### src/rtl/noc_output_port_buf.sv
// NoC router output port: DEPTH-entry flit FIFO feeding a registered link stage,
// with neighbour backpressure (ret), full indication, sticky overflow and stall watchdog.
module noc_output_port_buf #(
  parameter int DATA_WIDTH  = 8,
  parameter int DEPTH       = 4,
  parameter int ZERO_IDLE   = 1,
  parameter int STALL_LIMIT = 16
) (
  input  logic                       clk,
  input  logic                       rst,
  input  logic                       in_valid,
  input  logic [DATA_WIDTH-1:0]      in_data,
  output logic                       full_ret,
  input  logic                       ret,
  output logic [DATA_WIDTH-1:0]      out_data,
  output logic                       out_valid,
  output logic [$clog2(DEPTH+1)-1:0] count,
  output logic                       ovf_err,
  output logic                       stall
);

  localparam int AW = $clog2(DEPTH);
  localparam int CW = $clog2(DEPTH+1);
  localparam int SW = $clog2(STALL_LIMIT+1);

  localparam logic [CW-1:0] FULL_CNT  = CW'(DEPTH);
  localparam logic [CW-1:0] CNT_ONE   = CW'(1);
  localparam logic [AW-1:0] PTR_ONE   = AW'(1);
  localparam logic [SW-1:0] STALL_MAX = SW'(STALL_LIMIT);
  localparam logic [SW-1:0] STALL_ONE = SW'(1);

  logic [DATA_WIDTH-1:0] mem_r [DEPTH];
  logic [AW-1:0]         wr_ptr_r;
  logic [AW-1:0]         rd_ptr_r;
  logic [CW-1:0]         count_r;
  logic [DATA_WIDTH-1:0] out_data_r;
  logic                  out_valid_r;
  logic                  ovf_err_r;
  logic [SW-1:0]         stall_cnt_r;
  logic                  stall_r;

  logic                  idle_s;
  logic                  full_s;
  logic                  push_s;
  logic                  ovf_s;
  logic                  xfer_s;
  logic                  free_s;
  logic                  pop_s;
  logic [CW-1:0]         count_nxt_s;
  logic [DATA_WIDTH-1:0] out_data_nxt_s;
  logic                  out_valid_nxt_s;
  logic [SW-1:0]         stall_cnt_nxt_s;
  logic                  stall_nxt_s;

  // Handshake qualification; a push is refused when full even if a pop happens too.
  always_comb begin
    idle_s = (ZERO_IDLE != 0) && (in_data == {DATA_WIDTH{1'b0}});
    full_s = (count_r == FULL_CNT);
    push_s = in_valid && !full_s && !idle_s;
    ovf_s  = in_valid && full_s && !idle_s;
    xfer_s = out_valid_r && !ret;
    free_s = !out_valid_r || xfer_s;
    pop_s  = free_s && (count_r != {CW{1'b0}});
  end

  // Occupancy update from the push/pop pair.
  always_comb begin
    count_nxt_s = count_r;
    case ({push_s, pop_s})
      2'b10:   count_nxt_s = count_r + CNT_ONE;
      2'b01:   count_nxt_s = count_r - CNT_ONE;
      default: count_nxt_s = count_r;
    endcase
  end

  // Output register: reload on pop, go idle when drained, hold under backpressure.
  always_comb begin
    out_data_nxt_s  = out_data_r;
    out_valid_nxt_s = out_valid_r;
    if (pop_s) begin
      out_data_nxt_s  = mem_r[rd_ptr_r];
      out_valid_nxt_s = 1'b1;
    end else if (free_s) begin
      out_valid_nxt_s = 1'b0;
    end else begin
      out_valid_nxt_s = out_valid_r;
    end
  end

  // Stall watchdog: saturating run-length of blocked cycles.
  always_comb begin
    stall_cnt_nxt_s = {SW{1'b0}};
    if (out_valid_r && ret) begin
      if (stall_cnt_r == STALL_MAX) begin
        stall_cnt_nxt_s = STALL_MAX;
      end else begin
        stall_cnt_nxt_s = stall_cnt_r + STALL_ONE;
      end
    end else begin
      stall_cnt_nxt_s = {SW{1'b0}};
    end
    stall_nxt_s = (stall_cnt_nxt_s == STALL_MAX);
  end

  // FIFO storage; cleared on reset so no stale flit survives it.
  always_ff @(posedge clk or posedge rst) begin
    if (rst) begin
      for (int i = 0; i < DEPTH; i++) begin
        mem_r[i] <= {DATA_WIDTH{1'b0}};
      end
    end else if (push_s) begin
      mem_r[wr_ptr_r] <= in_data;
    end
  end

  // Control and output state registers.
  always_ff @(posedge clk or posedge rst) begin
    if (rst) begin
      wr_ptr_r    <= {AW{1'b0}};
      rd_ptr_r    <= {AW{1'b0}};
      count_r     <= {CW{1'b0}};
      out_data_r  <= {DATA_WIDTH{1'b0}};
      out_valid_r <= 1'b0;
      ovf_err_r   <= 1'b0;
      stall_cnt_r <= {SW{1'b0}};
      stall_r     <= 1'b0;
    end else begin
      if (push_s) begin
        wr_ptr_r <= wr_ptr_r + PTR_ONE;
      end
      if (pop_s) begin
        rd_ptr_r <= rd_ptr_r + PTR_ONE;
      end
      count_r     <= count_nxt_s;
      out_data_r  <= out_data_nxt_s;
      out_valid_r <= out_valid_nxt_s;
      ovf_err_r   <= ovf_err_r || ovf_s;
      stall_cnt_r <= stall_cnt_nxt_s;
      stall_r     <= stall_nxt_s;
    end
  end

  assign full_ret  = full_s;
  assign out_data  = out_data_r;
  assign out_valid = out_valid_r;
  assign count     = count_r;
  assign ovf_err   = ovf_err_r;
  assign stall     = stall_r;

endmodule

### config.mk
export PLATFORM = ihp-sg13g2
export DESIGN_NAME = noc_output_port_buf
export DESIGN_NICKNAME = d
export VERILOG_FILES = /design/src/rtl/noc_output_port_buf.sv
export SDC_FILE = /design/constraint.sdc
export NUM_CORES = 1
export LEC_CHECK = 0
export BUFFER_PORTS_ARGS = -buffer_cell sg13g2_buf_4
export CAP_MARGIN = 15
export CELL_PAD_IN_SITES_DETAIL_PLACEMENT = 0
export CELL_PAD_IN_SITES_GLOBAL_PLACEMENT = 2
export CORE_MARGIN = 18
export CORE_UTILIZATION = 47
export CTS_CLUSTER_DIAMETER = 40
export DETAILED_ROUTE_END_ITERATION = 16
export PLACE_DENSITY = 0.85
export REMOVE_ABC_BUFFERS = 1
export SKIP_CTS_REPAIR_TIMING = 1
export SLEW_MARGIN = 20
export SYNTH_ARGS = -nofsm -noshare
export SYNTH_HDL_FRONTEND = slang
export SYNTH_SLANG_ARGS = --single-unit
export TNS_END_PERCENT = 20
### constraint.sdc
create_clock -name clk -period 2.15 [get_ports clk]
set_input_delay 0.215 -clock clk [delete_from_list [all_inputs] [get_ports clk]]
set_output_delay 0.215 -clock clk [all_outputs]
set_load 0.005 [all_outputs]
# Yosys cells after proc, flatten, opt, wreduce, memory -nomap -nowiden
# Index checks and enable logic that the tools add are counted.
[op_classes]
add_sub_neg = 5
n_lt_le_gt_ge = 3
eq_ne = 5
mux = 11
n_bitwise = 2
n_reduce_logical = 18
[ops]
columns = ["op", "count"]
rows = [
  ["$bwmux 32", 1],
  ["$mux 8", 3],
  ["$bmux 8 s2", 1],
  ["$demux 8 s2", 1],
  ["$eq 5x5->1 const B", 2],
  ["$mux 5", 2],
  ["$logic_and 1x1->1", 8],
  ["$logic_not 8->1", 1],
  ["$ge 3x3->1 const B", 2],
  ["$not 2->3", 2],
  ["$pmux 3 s2", 1],
  ["$add 5x1->5 const B", 1],
  ["$add 2x1->2 const B", 2],
  ["$logic_not 1->1", 4],
  ["$reduce_bool 2->1", 2],
  ["$add 3x1->3 const B", 1],
  ["$eq 3x3->1 const B", 1],
  ["$lt 3x1->1 const B", 1],
  ["$reduce_bool 3->1", 1],
  ["$sub 3x1->3 const B", 1],
  ["$eq 2x1->1 const B", 1],
  ["$eq 2x2->1 const B", 1],
  ["$logic_or 1x1->1", 2],
  ["$mux 1", 2],
]
[totals]
regBits = 55
inputBits = 12
word_cells = 56

# Depth between registers and ports, before layout
# Gate-level depths: netlist of the first run.
[depth]
depth_word = 6
depth_mapped = 6

# Worst setup path before layout of the first run
# Ideal clock, no wire load.
[synth_path]
kind = "input -> register"
start = "input port in_data[0]"
end = "register mem_r[16] (netlist name)"
arrival_ns = 0.959
setup_slack_ns = 1.070
cell_stages = 6
n_path_buf = 2
path_cell_list = "nor4_1 > a221oi_1 > buf_4 > nand3b_1 > buf_4 > mux2_1"
[synth_between]
elab_chain_cells = 3
word_cells_on_any_way = 4
cone_classes = "1 x mux; 3 x reduce/logical"
[synth_rtl]
columns = ["element", "line_no", "source"]
rows = [
  ["start, declared", "12", "input logic [DATA_WIDTH-1:0] in_data,"],
  ["$logic_not 8->1", "57", "idle_s = (ZERO_IDLE != 0) && (in_data == {DATA_WIDTH{1'b0}});"],
  ["$logic_not 1->1", "59", "push_s = in_valid && !full_s && !idle_s;"],
  ["$logic_and 1x1->1", "59", ""],
  ["end signal, assigned by index", "109", "mem_r[i] <= {DATA_WIDTH{1'b0}};"],
  ["end signal, assigned by index", "112", "mem_r[wr_ptr_r] <= in_data;"],
  ["end, declared", "32", "logic [DATA_WIDTH-1:0] mem_r [DEPTH];"],
]
# Parallel ways exist; a longest one is shown, timed or not.
# A chain may end at the register's enable or synchronous reset.

# Final worst setup path of the first run
[layout_path]
start = "register count_r[1], in the netlist count[1]"
end = "register mem_r[8] (netlist name)"
[layout_between]
elab_chain_cells = 4
[layout_rtl]
columns = ["element", "line_no", "source"]
rows = [
  ["start, declared", "35", "logic [CW-1:0] count_r;"],
  ["start signal, assigned", "121", "count_r <= {CW{1'b0}};"],
  ["start signal, assigned", "134", "count_r <= count_nxt_s;"],
  ["$eq 3x3->1", "58", "full_s = (count_r == FULL_CNT);"],
  ["$logic_not 1->1", "59", ""],
  ["$logic_and 1x1->1 (2 in a row)", "59", ""],
]
# No other way between the ends.

==> metrics.md, run 1 <==
| Metric | Value |
|---|---|
| Leakage | `290 nW` |
| Tap Count | `0` |
| Hold crit path type | `in -> reg` |
| Post-Place Cells | `201` |
| Starting DRC count in detailed routing | `between 100 and 150` |
| Metal4 Wirelength | `99 um` |
| Setup crit start kind | `register` |
| Initial Utilization | `roughly half` |
| Core footprint | `9070 um^2` |
| Register area share after synthesis | `61.4%` |
| Worst IR Drop VDD | `8.61 mV` |
| Total Power | `0.00361 W` |
| Via Count | `1447` |
| Buffers on Ports | `26` |
| Multiplexer share of the synthesized area | `24.0%` |
| Pins over their fanout limit | `0` |
| Largest family of logic cells by synthesized area | `multiplexers` |
| Synth warnings | `1` |
| First-pass GRT wire length | `10.8 mm` |
| Cells after synthesis | `167` |
| Num CTS Buffers | `9` |
| CTS tree | `done` |
| Reg2Reg Setup Slack | `between 600 and 700 ps` |
| Worst reg-to-reg path cell count | `5` |
| Drt drc | `0` |
| WP data arrival | `1660 ps` |
| Maximum clock rate | `approximately 650 MHz` |
| Boundary Pins | `27` |
| # diodes | `0` |
| Post-Route Skew | `4.51 ps` |
| Remaining antenna violation count | `0` |
| Largest cells by area after synthesis | `dfrbpq_1 (61%), mux2_1 (16%), mux4_1 (7.0%), xor2_1 (2.0%), mux2_2 (1.4%)` |
| Vias in the first global route | `1612` |
| Final Wtd Congestion | `between 0.4 and 0.5` |
| Final setup viols | `0` |
| Pwr dens | `732 nW/um^2` |
| Max-cap violations | `0` |
| Non-Filler Instances | `211` |
| Clock Latency Late Sink | `240 ps` |
| Final period util | `71.8%` |
| Die height | `133 um` |
| Slew at the pin with the worst max-slew slack | `398 ps` |
| RSZ-0062 raised after global routing | `no` |
| Syn avg cell area | `26.3 um^2` |
| CTS sink cnt | `55` |
| Nets | `224` |
| Total Routing Usage GR | `between 5 and 6%` |
| Main synth FF type | `dfrbpq_1` |
| Synthesized area | `4390 um^2` |
| Clock root cell | `buf_4` |
| Max_slew headroom | `84.1%` |
| Share of cells above drive strength 1 | `19.9%` |
| Yosys top cell by area | `dfrbpq_1` |
| DRT Pass-1 Iters | `4` |
| Die extent in x | `approximately 130 um` |
| Distinct cells, synth | `28` |
| Total Wirelength | `6.75 mm` |
| DR vias/cell | `6.86` |
| Metal2 wire length | `3.60 mm` |
| Initial antenna violation count | `0` |
| CP Capture Type | `register` |
| Clock transition at path regs | `50 ps` |
| Routed wl Metal3 | `3.05 mm` |
| Row Count | `25` |
| Crit path max fanout | `7` |
| Number of synthesized register bits | `55` |
| Hold Violations, Final | `0` |
| Critical path class | `reg -> reg` |
| Routed len/inst | `32.0 um` |
| Worst path required time | `2270 ps` |
| Post-synthesis xor/xnor area fraction | `2.98%` |
| Die ar. | `roughly 18000 um^2` |
| Clock buffer depth | `2` |
| DP HPWL | `5.12 mm` |
| Slew Viols, Final | `0` |
| Complex-gate fraction of the synthesized area | `under 10%` |
| Final TNS setup | `0 ps` |
| Status | `completed` |
| Final core occ | `54.4%` |
| Largest net degree at the start of global routing | `9` |
| Remaining global-route overflow | `0` |
| Final Critical Period | `between 1500 and 2000 ps` |
| WHS Path Cells | `3` |
| Layout area overhead | `12.6%` |
| Fillcell total | `between 400 and 500` |
| # H-tree levels | `3` |
| Post-synthesis simple-gate area fraction | `under 10%` |
| Yosys top cell area share | `61.4%` |
==> worst max-delay path, stage by stage (launching register included) <==
cell and delay, ps:
dfrbpq_1 270, nor2_2 70, a221oi_1 310, nand3b_1 410, buf_1 210, mux2_2 170
==> per-stage QoR <==
stage	setup WS (ps)	cell area (um^2)	hold WS, ps
finish	607	4940	152
detailed placement	557	4800	283
CTS	590	4940	142
global placement	604	4800	276
floorplan	561	4300	273
global route	468	4940	132
==> layer usage <==
metal / track usage, % / vias up / part of all wire [%]
Metal1: - / 743 / -
Metal2: 15.2 / 693 / 53
Metal3: 8.46 / 11 / 45
Metal4: 0 / 0 / 1.5
Metal5: 0 / - / 0
==> cell families (layout without fill, tap and decap cells) <==
family,after synthesis,after routing
compound gates,7,7
mux,49,49
flops,55,55
xor+xnor,9,9
buf+inv,12,56
simple gates,35,35
==> layout make-up <==
type,count,area (um^2),area share (%)
Multi-Input combinational cell,100,1590,32.2
Timing Repair Buffer,42,497,10.1
Sequential cell,55,2690,54.6
Inverter,4,21.8,0.441
Clock buffer,9,131,2.65
Clock inverter,1,5.44,0.110
==> path summary, 6_finish.rpt <==
kind / end / startpoint
min in group asynchronous: mem_r[29] / rst
worst min register to register: ovf_err / ovf_err
worst max register to register: mem_r[8] / count[1]
max in group asynchronous: mem_r[0] / rst
worst max-delay path: mem_r[8] / count[1]
worst min-delay path: stall_cnt_r[0] / ret
==> synthesized netlist by cell type, types with 2 or more instances <==
master     n
dfrbpq_1  55
mux2_1    38
mux4_1     8
nor2_1     6
xor2_1     6
nand2_1    5
buf_1      4
inv_1      4
and2_1     3
buf_4      3
mux2_2     3
nand3_1    3
nand3b_1   3
nor2b_1    3
nor3_1     3
nor4_1     3
xnor2_1    3
a21oi_1    2
a221oi_1   2
o21ai_1    2
==> flip-flops by register name, summed over array words and instances, names as in the netlist <==
| signal | flops |
|---|---|
| out_data | 8 |
| wr_ptr_r | 2 |
| stall_cnt_r | 5 |
| out_valid | 1 |
| rd_ptr_r | 2 |
| mem_r | 32 |
| count | 3 |
| ovf_err | 1 |
| stall | 1 |
==> where the power goes <==
group          internal, W  switching [W]
combinational     0.000672       0.000316
clock             0.000156       0.000214
sequential         0.00204       0.000219
total              0.00286       0.000749
==> layout by cell type (no fill, tap or decap) <==
master / Yosys / layout
a21o_1: 1 / 1
a21oi_1: 2 / 2
a221oi_1: 2 / 2
and2_1: 3 / 3
and4_1: 1 / 1
buf_1: 4 / 14
buf_2: 1 / 2
buf_4: 3 / 35
dfrbpq_1: 55 / 55
inv_1: 4 / 5
mux2_1: 38 / 38
mux2_2: 3 / 3
mux4_1: 8 / 8
nand2_1: 5 / 5
nand2_2: 1 / 1
nand2b_1: 1 / 1
nand3_1: 3 / 3
nand3b_1: 3 / 3
nand4_1: 1 / 1
nor2_1: 6 / 6
nor2_2: 1 / 1
nor2b_1: 3 / 3
nor3_1: 3 / 3
nor4_1: 3 / 3
o21ai_1: 2 / 2
or2_1: 1 / 1
xnor2_1: 3 / 3
xor2_1: 6 / 6
(Power assumes the default switching activity.)
==> inputs of run 2 (changes only) <==
CORE_UTILIZATION = 39   (was 47)
PLACE_DENSITY = 0.75   (was 0.85)
clock period = 1.3 ns   (was 2.15 ns; I/O delays follow)
==> metrics.md, run 2 (same netlist as run 1, synthesis figures left out) <==
| Metric | Value |
|---|---|
| Status | `completed` |
| Flip-flop count of the largest register after layout | `32` |
| WP data arrival | `1330 ps` |
| Slew Viols, Final | `0` |
| Row Count | `27` |
| Reg-to-reg endpoint | `count[1]` |
| Dpl ws | `33.6 ps` |
| P_int | `0.00482 W` |
| Hold Crit Start | `ret` |
| Clock power share | `between 10% and 20%` |
| Remaining antenna violation count | `0` |
| Net Sw Power | `0.00124 W` |
| Final Wtd Congestion | `0.467` |
| Initial antenna violation count | `0` |
| Max-cap violations | `0` |
| Non-Filler Instances | `215` |
| Post-Route Skew | `6.85 ps` |
| Register share of total power | `61.3%` |
| Boundary Pins | `27` |
| Setup crit start kind | `register` |
| First-pass GRT wire length | `11.2 mm` |
| Layout area overhead | `15.1%` |
| Worst IR Drop VDD | `20.1 mV` |
| Remaining global-route overflow | `0` |
| Most frequent cells in the layout | `dfrbpq_1 (55), mux2_1 (38), buf_4 (36)` |
| Maximum clock rate | `825 MHz` |
| # diodes | `0` |
| Clock root cell | `buf_4` |
| Vias in the first global route | `1636` |
| Hold Violations, Final | `0` |
| CTS tree | `done` |
| Buffers on Ports | `26` |
| DRT Pass-1 Iters | `3` |
| Cells along the critical path | `nor2_2 -> a221oi_1 -> buf_1 -> mux2_2 -> xor2_1` |
| DR vias/cell | `6.62` |
| Pins over their fanout limit | `0` |
| Final Critical Period | `1210 ps` |
| Critical path class | `reg -> reg` |
| Largest Register | `mem_r` |
| Most common cell after layout, fill and taps aside | `dfrbpq_1` |
| Pwr dens | `1200 nW/um^2` |
| Crit path max fanout | `7` |
| CTS sink cnt | `55` |
| Setup ws final | `88.3 ps` |
| Core footprint | `10800 um^2` |
| Total Routing Usage GR | `5.18%` |
| Starting DRC count in detailed routing | `85` |
| Nets | `228` |
| Clock transition at path regs | `around 50 ps` |
| Via Count | `1424` |
| Drt drc | `0` |
| Routed len/inst | `32.5 um` |
| Final period util | `93.2%` |
| Share of cells above drive strength 1 | `23.7%` |
| Num CTS Buffers | `9` |
| Slew at the pin with the worst max-slew slack | `~340 ps` |
| Hold crit path type | `in -> reg` |
| WHS Path Cells | `3` |
| Worst path required time | `about 1400 ps` |
| Reg2Reg Setup Slack | `90 ps` |
| Max incr delay on CP | `between 300 and 400 ps` |
| Leakage | `between 300 and 400 nW` |
| Die ar. | `20200 um^2` |
| Die extent in x | `approximately 140 um` |
| Die height | `142 um` |
| Clock Latency Late Sink | `230 ps` |
| Initial Utilization | `40.7%` |
| Total Wirelength | `6.99 mm` |
| # H-tree levels | `3` |
| Tap Count | `0` |
| Final core occ | `between 40% and 50%` |
| DP HPWL | `5.22 mm` |
| Worst Hold End | `stall_cnt_r[0]` |
| RSZ-0062 raised after global routing | `no` |
| Clock buffer depth | `2` |
| R2r startpoint | `count[0]` |
| Switching Fraction | `20.5%` |
| Cell at the slowest stage of the critical path | `a221oi_1` |
| CP Capture Type | `register` |
| Final TNS setup | `0 ps` |
| Max_slew headroom | `just under 90%` |
| Comb power frac | `28.7%` |
| Worst reg-to-reg path cell count | `5` |
| Largest net degree at the start of global routing | `9` |
| Post-Place Cells | `205` |
| Final setup viols | `0` |
## run 2: cell count changes in the layout (fill, tap and decap cells not counted), sizes merged
cell	delta
buf	+4
## run 2: metal layers
layer	wire length (um)	vias up	track usage, %
Metal1	-	755	-
Metal2	3680	665	12.8
Metal3	3280	4	8.38
Metal4	30	0	0
Metal5	0	-	0
## run 2: through the flow
step / cell area (um^2) / total power, W / hold slack [ps]
after floorplan: 4300 / 0.00482 / 227
after global placement: 4910 / 0.00545 / 278
after global routing: 5050 / 0.00636 / 55.2
final: 5050 / 0.00606 / 76.3
after CTS: 5050 / 0.00612 / 60.7
after detailed placement: 4910 / 0.00552 / 281
## run 2: layout make-up
| cell class | instances | area [um^2] |
|---|---|---|
| Inverter | 4 | 21.8 |
| Clock inverter | 1 | 5.44 |
| Clock buffer | 9 | 131 |
| Timing Repair Buffer | 46 | 606 |
| Fill cell | 604 | 5730 |
| Multi-Input combinational cell | 100 | 1590 |
| Sequential cell | 55 | 2690 |
## run 2: worst max-delay path by stage
stage,start,to,slack (ps),cells past startpoint
6_report,count[0],count[1],90,5
3_3_place_gp,in_data[0],count[1],40,6
4_1_cts,count[0],count[1],60,5
5_1_grt,count[0],count[1],1,5
3_5_place_dp,in_data[4],count[1],30,6
2_1_floorplan,count[1],mem_r[8],-290,4
## run 2: critical path: cells and delay by family, from the launching register on
family / cells / cell delay [ps]
AO/OA/AOI/OAI: 1 / 310
buffers and inverters: 1 / 230
multiplexers: 1 / 220
flip-flops: 1 / 200
XOR/XNOR: 1 / 90
AND/OR/NAND/NOR: 1 / 50
## run 2: power groups by stage
| stage | sequential (W) | clock [W] | combinational (W) |
|---|---|---|---|
| after floorplan | 0.00370 | 0 | 0.00112 |
| after global placement | 0.00371 | 0 | 0.00174 |
| after detailed placement | 0.00376 | 0 | 0.00176 |
| after CTS | 0.00372 | 0.000624 | 0.00177 |
| after global routing | 0.00378 | 0.000683 | 0.00190 |
| final | 0.00371 | 0.000605 | 0.00174 |
==> inputs of run 3 (changes only) <==
BUFFER_PORTS_ARGS = default   (was -buffer_cell sg13g2_buf_4)
CORE_UTILIZATION = 41   (was 39)
DONT_BUFFER_PORTS = 1   (was default)
PLACE_DENSITY = 0.74   (was 0.75)
==> metrics.md, run 3 (same netlist as run 1, synthesis figures left out) <==
| Metric | Value |
|---|---|
| Cell at the slowest stage of the critical path | `a221oi_1` |
| Slew at the pin with the worst max-slew slack | `313 ps` |
| Crit path max fanout | `6` |
| Post-Route Skew | `roughly 6.7 ps` |
| First-pass GRT wire length | `approximately 11 mm` |
| Initial antenna violation count | `0` |
| Boundary Pins | `27` |
| Total Power | `0.00580 W` |
| DP HPWL | `5.10 mm` |
| CP Capture Type | `register` |
| Remaining antenna violation count | `0` |
| Max-cap violations | `0` |
| Critical path class | `reg -> reg` |
| Clock power share | `between 10% and 20%` |
| Starting DRC count in detailed routing | `84` |
| Comb power frac | `25.7%` |
| Remaining global-route overflow | `0` |
| Final TNS setup | `0 ps` |
| Post-Place Cell Area | `around 4500 um^2` |
| Layout area overhead | `10.3%` |
| Final Critical Period | `1190 ps` |
| Largest net degree at the start of global routing | `9` |
| Fillcell total | `588` |
| Drt drc | `0` |
| Hold crit path type | `in -> reg` |
| Most common cell after layout, fill and taps aside | `dfrbpq_1` |
| Initial Utilization | `41.8%` |
| Flip-flop count of the largest register after layout | `32` |
| Design area | `4840 um^2` |
| Clock buffer depth | `2` |
| Core footprint | `~10000 um^2` |
| # H-tree levels | `3` |
| Max incr delay on CP | `290 ps` |
| Setup ws final | `114 ps` |
| Switching Fraction | `20.5%` |
| Total Routing Usage GR | `5.14%` |
| DR vias/cell | `6.84` |
| Tap Count | `0` |
| P_int | `around 0.0046 W` |
| Vias in the first global route | `1536` |
| Hold Violations, Final | `0` |
| Cell family with most CP delay | `simple AND/OR/NAND/NOR gates` |
| Cells along the critical path | `nor2_2 -> a221oi_1 -> nand3_1 -> buf_8 -> mux2_1` |
| CTS tree | `done` |
| Final setup viols | `0` |
| Worst path buffer plus inverter count | `1` |
| WP data arrival | `1310 ps` |
| Net Sw Power | `0.00119 W` |
| Slew Viols, Final | `0` |
| Status | `completed` |
| Die extent in x | `139 um` |
| Worst path required time | `1420 ps` |
| Clock transition at path regs | `50 ps` |
| Maximum clock rate | `843 MHz` |
| Register share of total power | `63.9%` |
| # diodes | `0` |
| Nets | `218` |
| CTS sink cnt | `55` |
| Max_slew headroom | `87.5%` |
| Multi-input gate area | `1590 um^2` |
| Leakage | `383 nW` |
| Storage cell area | `2690 um^2` |
| Most frequent cells in the layout | `dfrbpq_1 (55), mux2_1 (38), buf_1 (19)` |
| Die height | `around 140 um` |
| Worst IR Drop VDD | `between 6 and 7 mV` |
| Final Wtd Congestion | `0.482` |
| Num CTS Buffers | `9` |
| Buffers on Ports | `0` |
| Setup crit start kind | `register` |
| Via Count | `1403` |
| Routed len/inst | `34.2 um` |
| Final period util | `91.2%` |
| RSZ-0062 raised after global routing | `no` |
| Clock Latency Late Sink | `240 ps` |
| Die ar. | `between 15000 and 20000 um^2` |
| Pins over their fanout limit | `0` |
| Total Wirelength | `around 7 mm` |
| Largest Register | `mem_r` |
| Dpl ws | `85.6 ps` |
| Clock root cell | `buf_4` |
| Share of cells above drive strength 1 | `10.2%` |
| DRT Pass-1 Iters | `4` |
| Row Count | `27` |
| Pwr dens | `1200 nW/um^2` |
-- run 3: changes by cell type in the layout (fill, tap and decap cells not counted), sizes merged --
cell,before,now
buf,55,35
dlygate4sd3,0,10
-- run 3: per-stage QoR --
stage	instances	hold WS (ps)	util (%)
2_1_floorplan	159	227	-
3_3_place_gp	184	238	43.2
3_5_place_dp	184	242	43.2
4_1_cts	194	-15.1	44.5
5_1_grt	205	-0.479	46.2
6_report	205	17.7	46.2
-- run 3: final timing paths --
check	from	end	slack, ps	cells after the start
max	count[0]	mem_r[3]	110	5
min	in_data[0]	mem_r[0]	20	1
max reg2reg	count[0]	mem_r[3]	110	5
min reg2reg	rd_ptr_r[0]	rd_ptr_r[0]	320	1
max in group asynchronous	rst	out_data[0]	750	3
min in group asynchronous	rst	out_data[4]	200	1
-- run 3: cell type report --
type	instances	area share, %
multi-input cells	100	32.8
flip-flops and latches	55	55.7
clock inverters	1	0.112
inverters	4	0.450
repair buffers	36	8.25
clock buffers	9	2.70
-- run 3: routing by layer --
| metal | routed length [um] | global-route usage, % |
|---|---|---|
| Metal2 | 3640 | 12.5 |
| Metal3 | 3320 | 8.56 |
| Metal4 | 58 | 0 |
| Metal5 | 0 | 0 |
-- run 3: power by group through the flow --
stage          Sequential [W]  Clock, W  Combinational (W)
2_1_floorplan         0.00370         0            0.00112
3_3_place_gp          0.00373         0            0.00145
3_5_place_dp          0.00375         0            0.00147
4_1_cts               0.00373  0.000616            0.00148
5_1_grt               0.00379  0.000677            0.00164
6_report              0.00371  0.000601            0.00149
